==> src/rtl/paicore_xfer_sched_if.sv <==
// Host/engine-facing bundle for the PAICORE transfer phase scheduler.
// Master drives configuration and engine pulses; slave is the scheduler itself.
interface paicore_xfer_sched_if #(
  parameter int unsigned All_Channel = 4,
  parameter int unsigned CNT_W       = 32,
  parameter int unsigned GUARD_W     = 8
);
  logic                   start;
  logic                   abort;
  logic [All_Channel-1:0] send_mask;
  logic                   recv_en;
  logic [CNT_W-1:0]       n_timestep;
  logic [GUARD_W-1:0]     guard_cycles;
  logic [CNT_W-1:0]       rx_timeout;
  logic                   tx_done;
  logic                   rx_done;
  logic [All_Channel-1:0] oen;
  logic                   send_go;
  logic                   recv_go;
  logic                   busy;
  logic                   done;
  logic                   aborted;
  logic                   timeout_flag;
  logic [CNT_W-1:0]       step_cnt;
  logic [2:0]             state;

  modport master (
    output start, abort, send_mask, recv_en, n_timestep, guard_cycles, rx_timeout,
    output tx_done, rx_done,
    input  oen, send_go, recv_go, busy, done, aborted, timeout_flag, step_cnt, state
  );

  modport slave (
    input  start, abort, send_mask, recv_en, n_timestep, guard_cycles, rx_timeout,
    input  tx_done, rx_done,
    output oen, send_go, recv_go, busy, done, aborted, timeout_flag, step_cnt, state
  );
endinterface

==> src/rtl/paicore_xfer_sched.sv <==
// Timestep phase scheduler: SEND -> guard -> RECV -> guard, with pad direction control,
// receive timeout and done/abort reporting. All outputs are registered from next state.
module paicore_xfer_sched #(
  parameter int unsigned All_Channel = 4,
  parameter int unsigned CNT_W       = 32,
  parameter int unsigned GUARD_W     = 8
) (
  input  logic                 s_axis_aclk,
  input  logic                 s_axis_aresetn,
  paicore_xfer_sched_if.slave  bus
);

  localparam logic [2:0] StIdle    = 3'd0;
  localparam logic [2:0] StSend    = 3'd1;
  localparam logic [2:0] StGuardTx = 3'd2;
  localparam logic [2:0] StRecv    = 3'd3;
  localparam logic [2:0] StGuardRx = 3'd4;
  localparam logic [2:0] StDone    = 3'd5;

  logic [2:0]             state_q, state_d;
  logic [All_Channel-1:0] mask_q, mask_d;
  logic                   recv_en_q, recv_en_d;
  logic [CNT_W-1:0]       n_ts_q, n_ts_d;
  logic [GUARD_W-1:0]     guard_len_q, guard_len_d;
  logic [CNT_W-1:0]       tmo_q, tmo_d;
  logic [GUARD_W-1:0]     guard_cnt_q, guard_cnt_d;
  logic [CNT_W-1:0]       rx_cnt_q, rx_cnt_d;
  logic [CNT_W-1:0]       step_q, step_d;
  logic                   tflag_q, tflag_d;
  logic                   abort_hit;

  logic [All_Channel-1:0] oen_q;
  logic                   send_go_q, recv_go_q, busy_q, done_q, aborted_q;

  logic [GUARD_W-1:0] guard_term;
  logic [CNT_W-1:0]   step_inc;

  // Guard of 0 behaves as 1 cycle: terminal count is 0 in both cases.
  assign guard_term = (guard_len_q == '0) ? '0 : guard_len_q - GUARD_W'(1);
  assign step_inc   = step_q + CNT_W'(1);

  always_comb begin
    state_d     = state_q;
    mask_d      = mask_q;
    recv_en_d   = recv_en_q;
    n_ts_d      = n_ts_q;
    guard_len_d = guard_len_q;
    tmo_d       = tmo_q;
    guard_cnt_d = guard_cnt_q;
    rx_cnt_d    = rx_cnt_q;
    step_d      = step_q;
    tflag_d     = tflag_q;
    abort_hit   = 1'b0;

    if (state_q != StIdle && bus.abort) begin
      state_d   = StIdle;
      abort_hit = 1'b1;
    end else begin
      unique case (state_q)
        StIdle: begin
          if (bus.start) begin
            mask_d      = bus.send_mask;
            recv_en_d   = bus.recv_en;
            n_ts_d      = bus.n_timestep;
            guard_len_d = bus.guard_cycles;
            tmo_d       = bus.rx_timeout;
            step_d      = '0;
            tflag_d     = 1'b0;
            state_d     = (bus.n_timestep == '0) ? StDone : StSend;
          end
        end
        StSend: begin
          if (bus.tx_done) begin
            guard_cnt_d = '0;
            state_d     = StGuardTx;
          end
        end
        StGuardTx: begin
          if (guard_cnt_q == guard_term) begin
            if (recv_en_q) begin
              rx_cnt_d = '0;
              state_d  = StRecv;
            end else begin
              step_d  = step_inc;
              state_d = (step_inc == n_ts_q) ? StDone : StSend;
            end
          end else begin
            guard_cnt_d = guard_cnt_q + GUARD_W'(1);
          end
        end
        StRecv: begin
          if (bus.rx_done) begin
            guard_cnt_d = '0;
            state_d     = StGuardRx;
          end else if (tmo_q != '0 && rx_cnt_q == tmo_q - CNT_W'(1)) begin
            tflag_d = 1'b1;
            state_d = StDone;
          end else begin
            rx_cnt_d = rx_cnt_q + CNT_W'(1);
          end
        end
        StGuardRx: begin
          if (guard_cnt_q == guard_term) begin
            step_d  = step_inc;
            state_d = (step_inc == n_ts_q) ? StDone : StSend;
          end else begin
            guard_cnt_d = guard_cnt_q + GUARD_W'(1);
          end
        end
        StDone:  state_d = StIdle;
        default: state_d = StIdle;
      endcase
    end
  end

  always_ff @(posedge s_axis_aclk or negedge s_axis_aresetn) begin
    if (!s_axis_aresetn) begin
      state_q     <= StIdle;
      mask_q      <= '0;
      recv_en_q   <= 1'b0;
      n_ts_q      <= '0;
      guard_len_q <= '0;
      tmo_q       <= '0;
      guard_cnt_q <= '0;
      rx_cnt_q    <= '0;
      step_q      <= '0;
      tflag_q     <= 1'b0;
      oen_q       <= '0;
      send_go_q   <= 1'b0;
      recv_go_q   <= 1'b0;
      busy_q      <= 1'b0;
      done_q      <= 1'b0;
      aborted_q   <= 1'b0;
    end else begin
      state_q     <= state_d;
      mask_q      <= mask_d;
      recv_en_q   <= recv_en_d;
      n_ts_q      <= n_ts_d;
      guard_len_q <= guard_len_d;
      tmo_q       <= tmo_d;
      guard_cnt_q <= guard_cnt_d;
      rx_cnt_q    <= rx_cnt_d;
      step_q      <= step_d;
      tflag_q     <= tflag_d;
      // Pads drive only in SEND, so oen and recv_go can never overlap.
      oen_q       <= (state_d == StSend) ? mask_d : '0;
      send_go_q   <= (state_d == StSend);
      recv_go_q   <= (state_d == StRecv);
      busy_q      <= (state_d != StIdle);
      done_q      <= (state_d == StDone);
      aborted_q   <= abort_hit;
    end
  end

  assign bus.oen          = oen_q;
  assign bus.send_go      = send_go_q;
  assign bus.recv_go      = recv_go_q;
  assign bus.busy         = busy_q;
  assign bus.done         = done_q;
  assign bus.aborted      = aborted_q;
  assign bus.timeout_flag = tflag_q;
  assign bus.step_cnt     = step_q;
  assign bus.state        = state_q;

endmodule

==> src/flat_wrapper.sv <==
// flat-port wrapper written by rule: the top's interface ports become plain ports
module paicore_xfer_sched_flat 
#(
  parameter int unsigned All_Channel = 4,
  parameter int unsigned CNT_W       = 32,
  parameter int unsigned GUARD_W     = 8
)
  (s_axis_aclk, s_axis_aresetn, bus_start, bus_abort, bus_send_mask, bus_recv_en, bus_n_timestep, bus_guard_cycles, bus_rx_timeout, bus_tx_done, bus_rx_done, bus_oen, bus_send_go, bus_recv_go, bus_busy, bus_done, bus_aborted, bus_timeout_flag, bus_step_cnt, bus_state);
  paicore_xfer_sched_if #(.All_Channel(All_Channel), .CNT_W(CNT_W), .GUARD_W(GUARD_W)) bus_i ();
  input  logic s_axis_aclk;
  input  logic s_axis_aresetn;
  input wire logic [$bits(bus_i.start)-1:0] bus_start;
  input wire logic [$bits(bus_i.abort)-1:0] bus_abort;
  input wire logic [$bits(bus_i.send_mask)-1:0] bus_send_mask;
  input wire logic [$bits(bus_i.recv_en)-1:0] bus_recv_en;
  input wire logic [$bits(bus_i.n_timestep)-1:0] bus_n_timestep;
  input wire logic [$bits(bus_i.guard_cycles)-1:0] bus_guard_cycles;
  input wire logic [$bits(bus_i.rx_timeout)-1:0] bus_rx_timeout;
  input wire logic [$bits(bus_i.tx_done)-1:0] bus_tx_done;
  input wire logic [$bits(bus_i.rx_done)-1:0] bus_rx_done;
  output wire logic [$bits(bus_i.oen)-1:0] bus_oen;
  output wire logic [$bits(bus_i.send_go)-1:0] bus_send_go;
  output wire logic [$bits(bus_i.recv_go)-1:0] bus_recv_go;
  output wire logic [$bits(bus_i.busy)-1:0] bus_busy;
  output wire logic [$bits(bus_i.done)-1:0] bus_done;
  output wire logic [$bits(bus_i.aborted)-1:0] bus_aborted;
  output wire logic [$bits(bus_i.timeout_flag)-1:0] bus_timeout_flag;
  output wire logic [$bits(bus_i.step_cnt)-1:0] bus_step_cnt;
  output wire logic [$bits(bus_i.state)-1:0] bus_state;
  assign bus_i.start = bus_start;
  assign bus_i.abort = bus_abort;
  assign bus_i.send_mask = bus_send_mask;
  assign bus_i.recv_en = bus_recv_en;
  assign bus_i.n_timestep = bus_n_timestep;
  assign bus_i.guard_cycles = bus_guard_cycles;
  assign bus_i.rx_timeout = bus_rx_timeout;
  assign bus_i.tx_done = bus_tx_done;
  assign bus_i.rx_done = bus_rx_done;
  assign bus_oen = bus_i.oen;
  assign bus_send_go = bus_i.send_go;
  assign bus_recv_go = bus_i.recv_go;
  assign bus_busy = bus_i.busy;
  assign bus_done = bus_i.done;
  assign bus_aborted = bus_i.aborted;
  assign bus_timeout_flag = bus_i.timeout_flag;
  assign bus_step_cnt = bus_i.step_cnt;
  assign bus_state = bus_i.state;
  paicore_xfer_sched #(.All_Channel(All_Channel), .CNT_W(CNT_W), .GUARD_W(GUARD_W)) u_core (.s_axis_aclk(s_axis_aclk), .s_axis_aresetn(s_axis_aresetn), .bus(bus_i));
endmodule
==> config.mk <==
export PLATFORM = asap7
export DESIGN_NAME = paicore_xfer_sched_flat
export DESIGN_NICKNAME = d
export VERILOG_FILES = /design/src/rtl/paicore_xfer_sched_if.sv /design/src/rtl/paicore_xfer_sched.sv /design/src/flat_wrapper.sv
export SDC_FILE = /design/constraint.sdc
export NUM_CORES = 1
export LEC_CHECK = 0
export ABC_AREA = 1
export BUFFER_PORTS_ARGS = -buffer_cell BUFx3_ASAP7_75t_R
export CORE_AREA = 1 1 19.2 19.4
export CORNER = BC
export DETAILED_ROUTE_END_ITERATION = 7
export DIE_AREA = 0 0 20.2 20.4
export GPL_TIMING_DRIVEN = 0
export PLACE_DENSITY = 0.88
export RECOVER_POWER = 50
export SYNTH_ARGS = -nofsm -noshare
export SYNTH_HDL_FRONTEND = slang
export SYNTH_SLANG_ARGS = --single-unit
==> constraint.sdc <==
# times in ps, capacitances in fF
create_clock -name s_axis_aclk -period 410 [get_ports s_axis_aclk]
set_input_delay 20.5 -clock s_axis_aclk [delete_from_list [all_inputs] [get_ports s_axis_aclk]]
set_output_delay 20.5 -clock s_axis_aclk [all_outputs]
set_load 5 [all_outputs]
=== Yosys cells after proc, flatten, opt, wreduce, memory -nomap -nowiden ===
Cells that the tools add are included.

* Flip-flop bits (word level): 162
* Output and inout bits: 45
* Input bits: 83
* Word-level logic and storage cells: 96

* Reduce and logical (&&, ||, !) cells: 18
* Equality and inequality tests: 21
* $add $sub $neg: 5
* Bitwise logic cells: 1
* Muxes and demuxes: 35

{| class="wikitable"
|+ Operators with widths
! kind !! number
|-
| $mux W32 || 8
|-
| $pmux W32 S3 || 1
|-
| $add A32 B1 Y32 const B || 2
|-
| $eq A32 B32 Y1 || 2
|-
| $pmux W32 S2 || 1
|-
| $logic_not A32 Y1 || 1
|-
| $mux W8 || 4
|-
| $reduce_bool A32 Y1 || 1
|-
| $sub A32 B1 Y32 const B || 1
|-
| $mux W3 || 10
|-
| $pmux W8 S3 || 1
|-
| $mux W4 || 4
|-
| $pmux W3 S5 || 1
|-
| $ne A2 B2 Y1 const B || 7
|-
| $reduce_and A6 Y1 || 2
|-
| $reduce_bool A3 Y1 || 4
|-
| $reduce_and A5 Y1 || 2
|-
| $eq A3 B2 Y1 const B || 3
|-
| $add A8 B1 Y8 const B || 1
|-
| $eq A8 B8 Y1 || 1
|-
| $logic_not A8 Y1 || 1
|-
| $ne A2 B1 Y1 const B || 4
|-
| $sub A8 B1 Y8 const B || 1
|-
| $eq A3 B1 Y1 const B || 2
|-
| other kinds (9) || 15
|}

=== Longest topological paths before layout ===
Gate-level depths: netlist of run 1.

* Word-level depth: 9
* Gate-level depth with buffers: 19
* Mapped depth without buffers: 17

=== Worst setup path before layout of run 1 ===
Ideal clock, no wire load.

* Path type: reg-to-reg
* From: register u_core.tmo_q[1]
* To: register u_core.rx_cnt_q[29]
* Data required time: 395.1 ps
* Arrival time: 315.8 ps
* Buffers on the path: 1
* Stages on the path, launching flop included: 17
* Setup slack: 79.3 ps
* Library setup time: 14.9 ps
* Clock period less this slack: 330.7 ps
* Cell sequence: DFFASRHQNx1 NAND2x2 NOR2x2 NAND2x2 NOR2x2 NAND2x1 XOR2x2 XOR2x2 AOI21x1 NAND2x1 NOR2x1 NAND2x1 NAND2x2 AOI21x1 BUFx2 AOI21x1 NOR2x2

* Cells in the longest elaborated chain, start to end: 5
* Elaborated cells on any way between the ends: 6
* Those cells by class: add/sub (1); eq/ne (2); reduce/logical (3)

{| class="wikitable"
|+ RTL lines
! what !! line !! RTL
|-
| start, declared || paicore_xfer_sched.sv:25 || <nowiki>logic [CNT_W-1:0] tmo_q, tmo_d;</nowiki>
|-
| start signal, assigned || paicore_xfer_sched.sv:140 || <nowiki>tmo_q <= tmo_d;</nowiki>
|-
| $sub A32 B1 Y32 || paicore_xfer_sched.sv:95 || <nowiki>end else if (tmo_q != '0 && rx_cnt_q == tmo_q - CNT_W'(1)) begin</nowiki>
|-
| $eq A32 B32 Y1 || paicore_xfer_sched.sv:95 ||
|-
| $logic_and A1 B1 Y1 (*) || paicore_xfer_sched.sv:95 ||
|-
| $ne A2 B2 Y1 (no source line) (*) || - ||
|-
| $reduce_and A6 Y1 (no source line) (*) || - ||
|-
| end signal, assigned || paicore_xfer_sched.sv:142 || <nowiki>rx_cnt_q <= rx_cnt_d;</nowiki>
|-
| end, declared || paicore_xfer_sched.sv:27 || <nowiki>logic [CNT_W-1:0] rx_cnt_q, rx_cnt_d;</nowiki>
|}

Mark *: on every way between the ends. The rest lies on a longest branch, timed or not.
A chain may end at the register's enable or synchronous reset.

=== Worst setup path in the final report of run 1 ===
* From: register u_core.step_q[1], in the netlist u_core.bus.step_cnt[1]
* To: register u_core.busy_q, in the netlist u_core.bus.busy

* Cells in the longest elaborated chain, start to end: 8
* Elaborated cells on any way between the ends: 9
* Those cells by class: add/sub (1); eq/ne (1); mux (6); reduce/logical (1)

{| class="wikitable"
|+ RTL lines
! what !! line !! RTL
|-
| start, declared || paicore_xfer_sched.sv:28 || <nowiki>logic [CNT_W-1:0] step_q, step_d;</nowiki>
|-
| start signal, assigned || paicore_xfer_sched.sv:143 || <nowiki>step_q <= step_d;</nowiki>
|-
| $add A32 B1 Y32 (*) || paicore_xfer_sched.sv:40 || <nowiki>assign step_inc = step_q + CNT_W'(1);</nowiki>
|-
| $eq A32 B32 Y1 (*) || paicore_xfer_sched.sv:85, paicore_xfer_sched.sv:105 ||
|-
| $mux W3 (*) || paicore_xfer_sched.sv:85, paicore_xfer_sched.sv:105 ||
|-
| $mux W3 || paicore_xfer_sched.sv:80 || <nowiki>if (recv_en_q) begin</nowiki>
|-
| $mux W3 || paicore_xfer_sched.sv:79 || <nowiki>if (guard_cnt_q == guard_term) begin</nowiki>
|-
| $pmux W3 S5 (*) || paicore_xfer_sched.sv:59 || <nowiki>unique case (state_q)</nowiki>
|-
| $mux W3 (*) || paicore_xfer_sched.sv:55 || <nowiki>if (state_q != StIdle && bus.abort) begin</nowiki>
|-
| $reduce_bool A3 Y1 (*) || paicore_xfer_sched.sv:149 || <nowiki>busy_q <= (state_d != StIdle);</nowiki>
|-
| end signal, assigned || paicore_xfer_sched.sv:149 ||
|-
| end, declared || paicore_xfer_sched.sv:33 || <nowiki>logic send_go_q, recv_go_q, busy_q, done_q, aborted_q;</nowiki>
|}

Marks and branches as above.

==> results of run 1 <==
## per-layer routing
layer  up-vias  part of all wire  GRT usage
M1        5300                 -          -
M2        7544              0.30      0.257
M3         999              0.54      0.285
M4         143              0.12     0.0328
M5           2             0.034     0.0302
M6           2            0.0019    0.00228
M7           -                 0   0.000276
## critical path, delay by kind of cell (launching register included)
family	cells	cell delay, ps
buf+inv	1	26
compound gates	2	26
flops	1	39
simple gates	10	206
xor+xnor	2	47
## per-stage QoR
stage	area, um^2	cells	hold slack (ps)	worst slack, ps
floorplan	187	1529	3.60	79.3
global placement	202	1789	34.3	47.7
detailed placement	203	1792	31.2	44.3
CTS	226	2061	0.0502	40.1
global route	226	2068	0.467	23.1
finish	226	2068	1.80	35.5
## layout make-up
| class | count | area, um^2 |
|---|---|---|
| Buffer | 67 | 5.48 |
| Sequential cell | 162 | 61.4 |
| Tap cell | 134 | 3.91 |
| Clock buffer | 20 | 4.07 |
| Multi-Input combinational cell | 972 | 106 |
| Tie cell | 162 | 7.09 |
| Timing Repair Buffer | 373 | 28.8 |
| Fill cell | 1474 | 103 |
| Clock inverter | 12 | 2.13 |
| Inverter | 166 | 7.28 |
## registers in the layout, indices dropped and copies added (netlist names)
register,flops
u_core.bus.timeout_flag,1
u_core.bus.busy,1
u_core.bus.aborted,1
u_core.bus.oen,4
u_core.guard_cnt_q,8
u_core.rx_cnt_q,32
u_core.mask_q,4
u_core.recv_en_q,1
u_core.tmo_q,32
u_core.bus.recv_go,1
u_core.bus.state,3
u_core.bus.send_go,1
u_core.guard_len_q,8
u_core.bus.done,1
u_core.bus.step_cnt,32
u_core.n_ts_q,32
## cells by family after synthesis
group | count (synthesis) | share of synthesized area
AND/OR/NAND/NOR | 605 | 0.341
AO/OA/AOI/OAI | 267 | 0.157
buffers and inverters | 233 | 0.0715
flip-flops | 162 | 0.341
XOR/XNOR | 100 | 0.0894
other | 1 | 0.000243
## power breakdown
group          total, W  switching, W  internal [W]
clock          0.000576      0.000272      0.000304
combinational   0.00222       0.00119       0.00103
sequential      0.00104      0.000245      0.000791
total           0.00383       0.00170       0.00213
## Yosys cell counts, types with 2 or more instances
master         n  area, um^2
NOR3x1        14        2.25
NOR2x1       197        17.2
OAI21x1      105        12.2
BUFx3         15        1.31
OA211x2        2       0.233
XNOR2x2       17        2.73
INVx2          3       0.175
AOI21x1       43        5.02
BUFx2         45        3.28
AND4x1        10        1.02
OR2x2          3       0.262
NAND3x2        3       0.875
OA21x2        19        1.94
AND5x1         2       0.233
XOR2x1         3       0.525
OAI22x1        2       0.292
NAND3x1       63        10.1
AND3x1        82        7.17
NAND2x1      156        13.6
NOR2x2        15        2.19
DFFASRHQNx1  162        61.4
INVx1        163        7.13
BUFx4f         2       0.233
OR4x1         10        1.02
BUFx6f         5       0.729
AO21x1        94        8.22
XOR2x2        80        12.8
NAND2x2       13        1.90
AND2x2        36        3.15
## worst max path at each step
| stage | endpoint | slack (ps) | startpoint |
|---|---|---|---|
| CTS | u_core.rx_cnt_q[16] | 40 | u_core.tmo_q[1] |
| global placement | u_core.rx_cnt_q[18] | 48 | u_core.tmo_q[1] |
| global route | u_core.rx_cnt_q[16] | 23 | u_core.tmo_q[1] |
| floorplan | u_core.rx_cnt_q[29] | 79 | u_core.tmo_q[1] |
| finish | u_core.bus.busy | 35 | u_core.bus.step_cnt[1] |
| detailed placement | u_core.rx_cnt_q[16] | 44 | u_core.tmo_q[1] |
## timing repair
item,4_1_cts,5_1_grt
hold buffers,237,7
endpoints found under the setup margin,0,0
setup buffers,0,0
hold endpoints to repair,124,7
## cell usage in the layout (no fill, tap or decap), types with 15 or more instances in the layout
cell,count
AND2x2,36
NOR2x1,197
XOR2x2,80
NAND2x1,156
TIEHIx1,162
AOI21x1,43
INVx1,165
OAI21x1,105
XNOR2x2,17
NAND3x1,63
BUFx3,122
NOR2x2,15
DFFASRHQNx1,162
AO21x1,94
BUFx2,312
OA21x2,19
AND3x1,82
BUFx10,16
==> metrics.txt, run 1 <==
Slew @ Worst Pin approximately 180 ps; final core utilization 0.688; Max Buffers Root-to-Sink 2; number of max-cap violations 0; first-pass GRT wire length about 6600 um; PD cells 17,000 mW/mm^2; max_slew headroom 0.452; Post-Syn Area per Cell 0.131 um^2; Via density about 6.8; CTS tree built; post-route ant nets 0; crit share post-route 0.913; CP startpoint kind flip-flop; HP Start bus_rx_timeout[3]; Max stage delay on crit path between 30 and 40 ps; area grow syn2layout 25.5%; CP arrival around 420 ps; slowest CP cell DFFASRHQNx1; clock sinks 162; All-Layer GR Usage 0.125; WL M3 around 2300 um; Final TNS setup 0 ps; critical path class reg -> reg; fin crit period approximately 370 ps; leakage power around 120 nW; Max IR drop VDD between 6 and 7 mV; worst reg2reg path depth 15; Reg clk slew, reported paths 13 ps; post-cts resize count 0; final wirelength between 4000 and 5000 um; M4 routed WL 528 um; GRT overflow 0; vias in the first global route 13,365; reg2reg setup slack ~35 ps; Final Max Tran Viols 0; Post-Syn Area 180 um^2; RSZ-0062 raised after global routing false; DRT M2 WL around 1300 um; share of cells above drive strength 1 0.342; clock root buffer BUFx4; initial core utilization 0.548; height of the chip between 20 and 25 um; predominant post-synthesis flop cell DFFASRHQNx1; final hold violation count 0; post-DP HPWL 3030 um; H-Tree Depth 4; Seq cells post-synth 162; Hold Path Depth 5; drc violations 0; FF-to-FF End u_core.bus.busy; FMAX approximately 2.7 GHz; YS warnings 1; reg-to-reg startpoint u_core.bus.step_cnt[1]; Core ar. roughly 330 um^2; final setup fails 0; status finished, final reports clean; DR WL/cell 2.04 um; crit path max fanout 9; CP cell instances BUFx2 > NOR2x2 > NAND2x2 > NOR2x2 > NAND3x2 > NOR2x2 > NAND2x2 > XOR2x1 > XOR2x1 > NAND2x2 > NOR3x1 > NAND3x1 > AOI21x1 > NOR2x1 > OAI21x1; Die Area about 410 um^2; Post-Synthesis Cells between 1,000 and 1,500; Clock Skew 6.00 ps; DIE WIDTH about 20 um; largest net degree at the start of global routing 50; register area share after synthesis 0.341; Layout Nets 2,004; total power 0.00383 W; Worst setup EP type flip-flop; FFs w/ async S/R, synth 1.00; Port Buffers around 130; TritonCTS Buffers 17; Vias between 10,000 and 15,000; # IOs 128; Pre-Repair DR Iteration Count 4; Worst Path Required 458 ps; Clock Latency Late Sink 67 ps; std cell rows 67; Routability Congestion between 0.6 and 0.7; Endpoint, Worst Hold u_core.tmo_q[3]; DR iter-0 viols around 320; n_diodes 0; Hold Path Class in -> reg; Cell variety after synth 33
No activity file was read; power rests on OpenSTA's default activity.
==> run 2, diff against run 1 <==
--- a/config.mk
+++ b/config.mk
@@ -7,10 +7,10 @@
 export LEC_CHECK = 0
 export ABC_AREA = 1
 export BUFFER_PORTS_ARGS = -buffer_cell BUFx3_ASAP7_75t_R
-export CORE_AREA = 1 1 19.2 19.4
+export CORE_AREA = 1 1 18.4 20.3
 export CORNER = BC
 export DETAILED_ROUTE_END_ITERATION = 7
-export DIE_AREA = 0 0 20.2 20.4
+export DIE_AREA = 0 0 19.4 21.3
 export GPL_TIMING_DRIVEN = 0
 export PLACE_DENSITY = 0.88
 export RECOVER_POWER = 50
==> run 2 against run 1 <==
Effect of this change:
- setup slack lost 4.3 ps
- die area grew 0.28%
- worst hold slack gained 0.39 ps
- utilization shrank 2.0 points
- count of clock-buffer cells in the layout grew 4
- critical path depth grew 1
- sequential power is essentially flat
- first-iteration DRC count shrank 12%
- final area shrank 1.6%
==> metrics.txt, run 2 (same netlist as run 1, synthesis figures left out) <==
Reg clk slew, reported paths 16 ps (+3 ps); post-cts resize count 0 (unchanged); height of the chip 21.3 um (+4.4%); largest net degree at the start of global routing 70 (+40%); PD cells 17,000 mW/mm^2 (-0.19%); std cell rows 71 (+6.0%); DIE WIDTH 19.4 um (-4.0%); clock root buffer BUFx4; first-pass GRT wire length 6530 um (-0.90%); area occupied by multi-input gates 106 um^2 (unchanged); Crit path max-delay family simple AND/OR/NAND/NOR gates; Fill cells 1,527 (+3.6%); Max Buffers Root-to-Sink 2 (unchanged); drc violations 0 (unchanged); fin crit period 379 ps (+4.30 ps); CP startpoint kind flip-flop; Final Max Tran Viols 0 (unchanged); CP most frequent cell NAND2x2; crit share post-route 0.924 (+0.0105); post-route ant nets 0 (unchanged); Post-CTS Setup Inserts 0 (unchanged); area grow syn2layout 23.4%; clock sinks 162 (unchanged); TritonCTS Buffers 17 (unchanged); reg2reg setup slack 31 ps (-4 ps); GRT overflow 0 (unchanged); max_slew headroom 0.208 (-0.244); WP buf/inv 1 (unchanged); Vias 13,747 (-1.7%); Clock Skew 4.92 ps (-1.08 ps); commonest non-fill, non-tap cell in the layout BUFx2; Port Buffers 126 (unchanged); Max IR drop VDD 5.65 mV (-8.5%); initial core utilization 0.541 (-0.00671); Die Area 413 um^2 (+0.28%); share of cells above drive strength 1 0.330 (-0.0121); Reg area 61.4 um^2 (unchanged); Routability Congestion 0.611 (-0.52%); vias in the first global route 13,190 (-1.3%); Hold Path Class in -> reg; CTS tree built; leakage power 119 nW (-1.8%); Via density 6.74 (-0.44%); Final TNS setup 0 ps (unchanged); Slew @ Worst Pin 253 ps (+78.0 ps); DR WL/cell 2.02 um (-1.1%); Worst setup EP type flip-flop; post-DP HPWL 3040 um (+0.31%); Layout Nets 1,970 (-1.7%); FMAX 2.64 GHz (-1.1%); Core ar. 332 um^2 (+1.2%); RSZ-0062 raised after global routing false; # IOs 128 (unchanged); hold_ws 2.19 ps (+0.390 ps); H-Tree Depth 4 (unchanged); Max stage delay on crit path 39 ps (about the same); final wirelength 4120 um (-2.4%); All-Layer GR Usage 0.122 (-0.00388); n_diodes 0 (unchanged); DR iter-0 viols 284 (-12%); critical path class reg -> reg; slowest CP cell DFFASRHQNx1; Clock Latency Late Sink 65 ps (-2 ps); Pre-Repair DR Iteration Count 4 (unchanged); number of max-cap violations 0 (unchanged); commonest cells after routing, fill and taps aside BUFx2 (282), NOR2x1 (197), INVx1 (165); Worst Path Required 459 ps (about the same); final hold violation count 0 (unchanged); final setup fails 0 (unchanged); CP cell instances BUFx2 > NOR2x2 > NAND2x2 > NOR2x2 > NAND2x2 > NOR2x2 > NAND2x2 > XOR2x2 > XOR2x1 > NAND2x1 > NOR2x1 > NAND3x1 > NOR2x1 > AOI21x1 > NAND2x2 > NOR3x1; crit path max fanout 9 (unchanged); status finished, final reports clean; CP arrival 428 ps (+5 ps)
==> run 2: cell types whose count changed in the layout (fill, tap and decap cells not counted) <==
cell	previous run	this run
BUFx8	0	2
CKINVDCx5p33	2	0
BUFx4	1	2
BUFx2	312	282
INVx5	7	2
CKINVDCx6p67	2	0
BUFx12	3	0
INVx4	0	4
==> run 2: power by group <==
group          total [W]  internal [W]  switching [W]
registers        0.00104      0.000792       0.000243
clock network   0.000518      0.000278       0.000239
logic            0.00221       0.00102        0.00119
total            0.00376       0.00209        0.00167
==> run 2: metal layers <==
metal	wire [um]	part of all wire	vias up	track usage
M1	-	-	5232	-
M2	1300	0.32	7477	0.249
M3	2300	0.56	929	0.286
M4	412	0.10	109	0.0229
M5	105	0.025	0	0.0266
M6	0	0	0	0
M7	0	0	-	0
==> run 2: final timing paths <==
path,startpoint,end,depth (start not counted)
min in group asynchronous,s_axis_aresetn,u_core.bus.step_cnt[1],5
setup reg to reg,u_core.bus.step_cnt[1],u_core.bus.oen[0],16
hold / removal,bus_rx_timeout[1],u_core.tmo_q[1],5
setup / recovery,u_core.bus.step_cnt[1],u_core.bus.oen[0],16
max in group asynchronous,s_axis_aresetn,u_core.tmo_q[16],6
hold reg to reg,u_core.bus.step_cnt[28],u_core.bus.step_cnt[28],1
==> run 2: metrics by stage <==
stage / power (W) / utilization / worst slack (ps) / area, um^2 / instances
global placement: 0.00306 / 0.608 / 46.8 / 202 / 1797
global route: 0.00386 / 0.668 / 18.3 / 222 / 2041
CTS: 0.00374 / 0.670 / 40.5 / 223 / 2040
floorplan: 0.00283 / - / 79.3 / 187 / 1529
detailed placement: 0.00310 / 0.610 / 44.4 / 203 / 1799
finish: 0.00376 / 0.668 / 31.2 / 222 / 2041
==> run 2: worst register-to-register path, stage by stage (launching register included) <==
cell	delay, ps
DFFASRHQNx1	39
BUFx2	26
NOR2x2	21
NAND2x2	30
NOR2x2	28
NAND2x2	26
NOR2x2	13
NAND2x2	20
XOR2x2	32
XOR2x1	22
NAND2x1	15
NOR2x1	12
NAND3x1	20
NOR2x1	14
AOI21x1	14
NAND2x2	16
NOR3x1	14
==> run 2: timing repair <==
action                                  4_1_cts  5_1_grt
endpoints found under the hold margin       117        1
endpoints found under the setup margin        0        0
hold buffers                                210        1
==> run 2: area by class of cell <==
class,instances,area share
multi-input cells,972,0.476
flip-flops and latches,162,0.277
repair buffers,339,0.119
inverters,166,0.0328
tie cells,162,0.0319
plain buffers,67,0.0247
well taps,142,0.0187
clock buffers,24,0.0184
clock inverters,7,0.00282
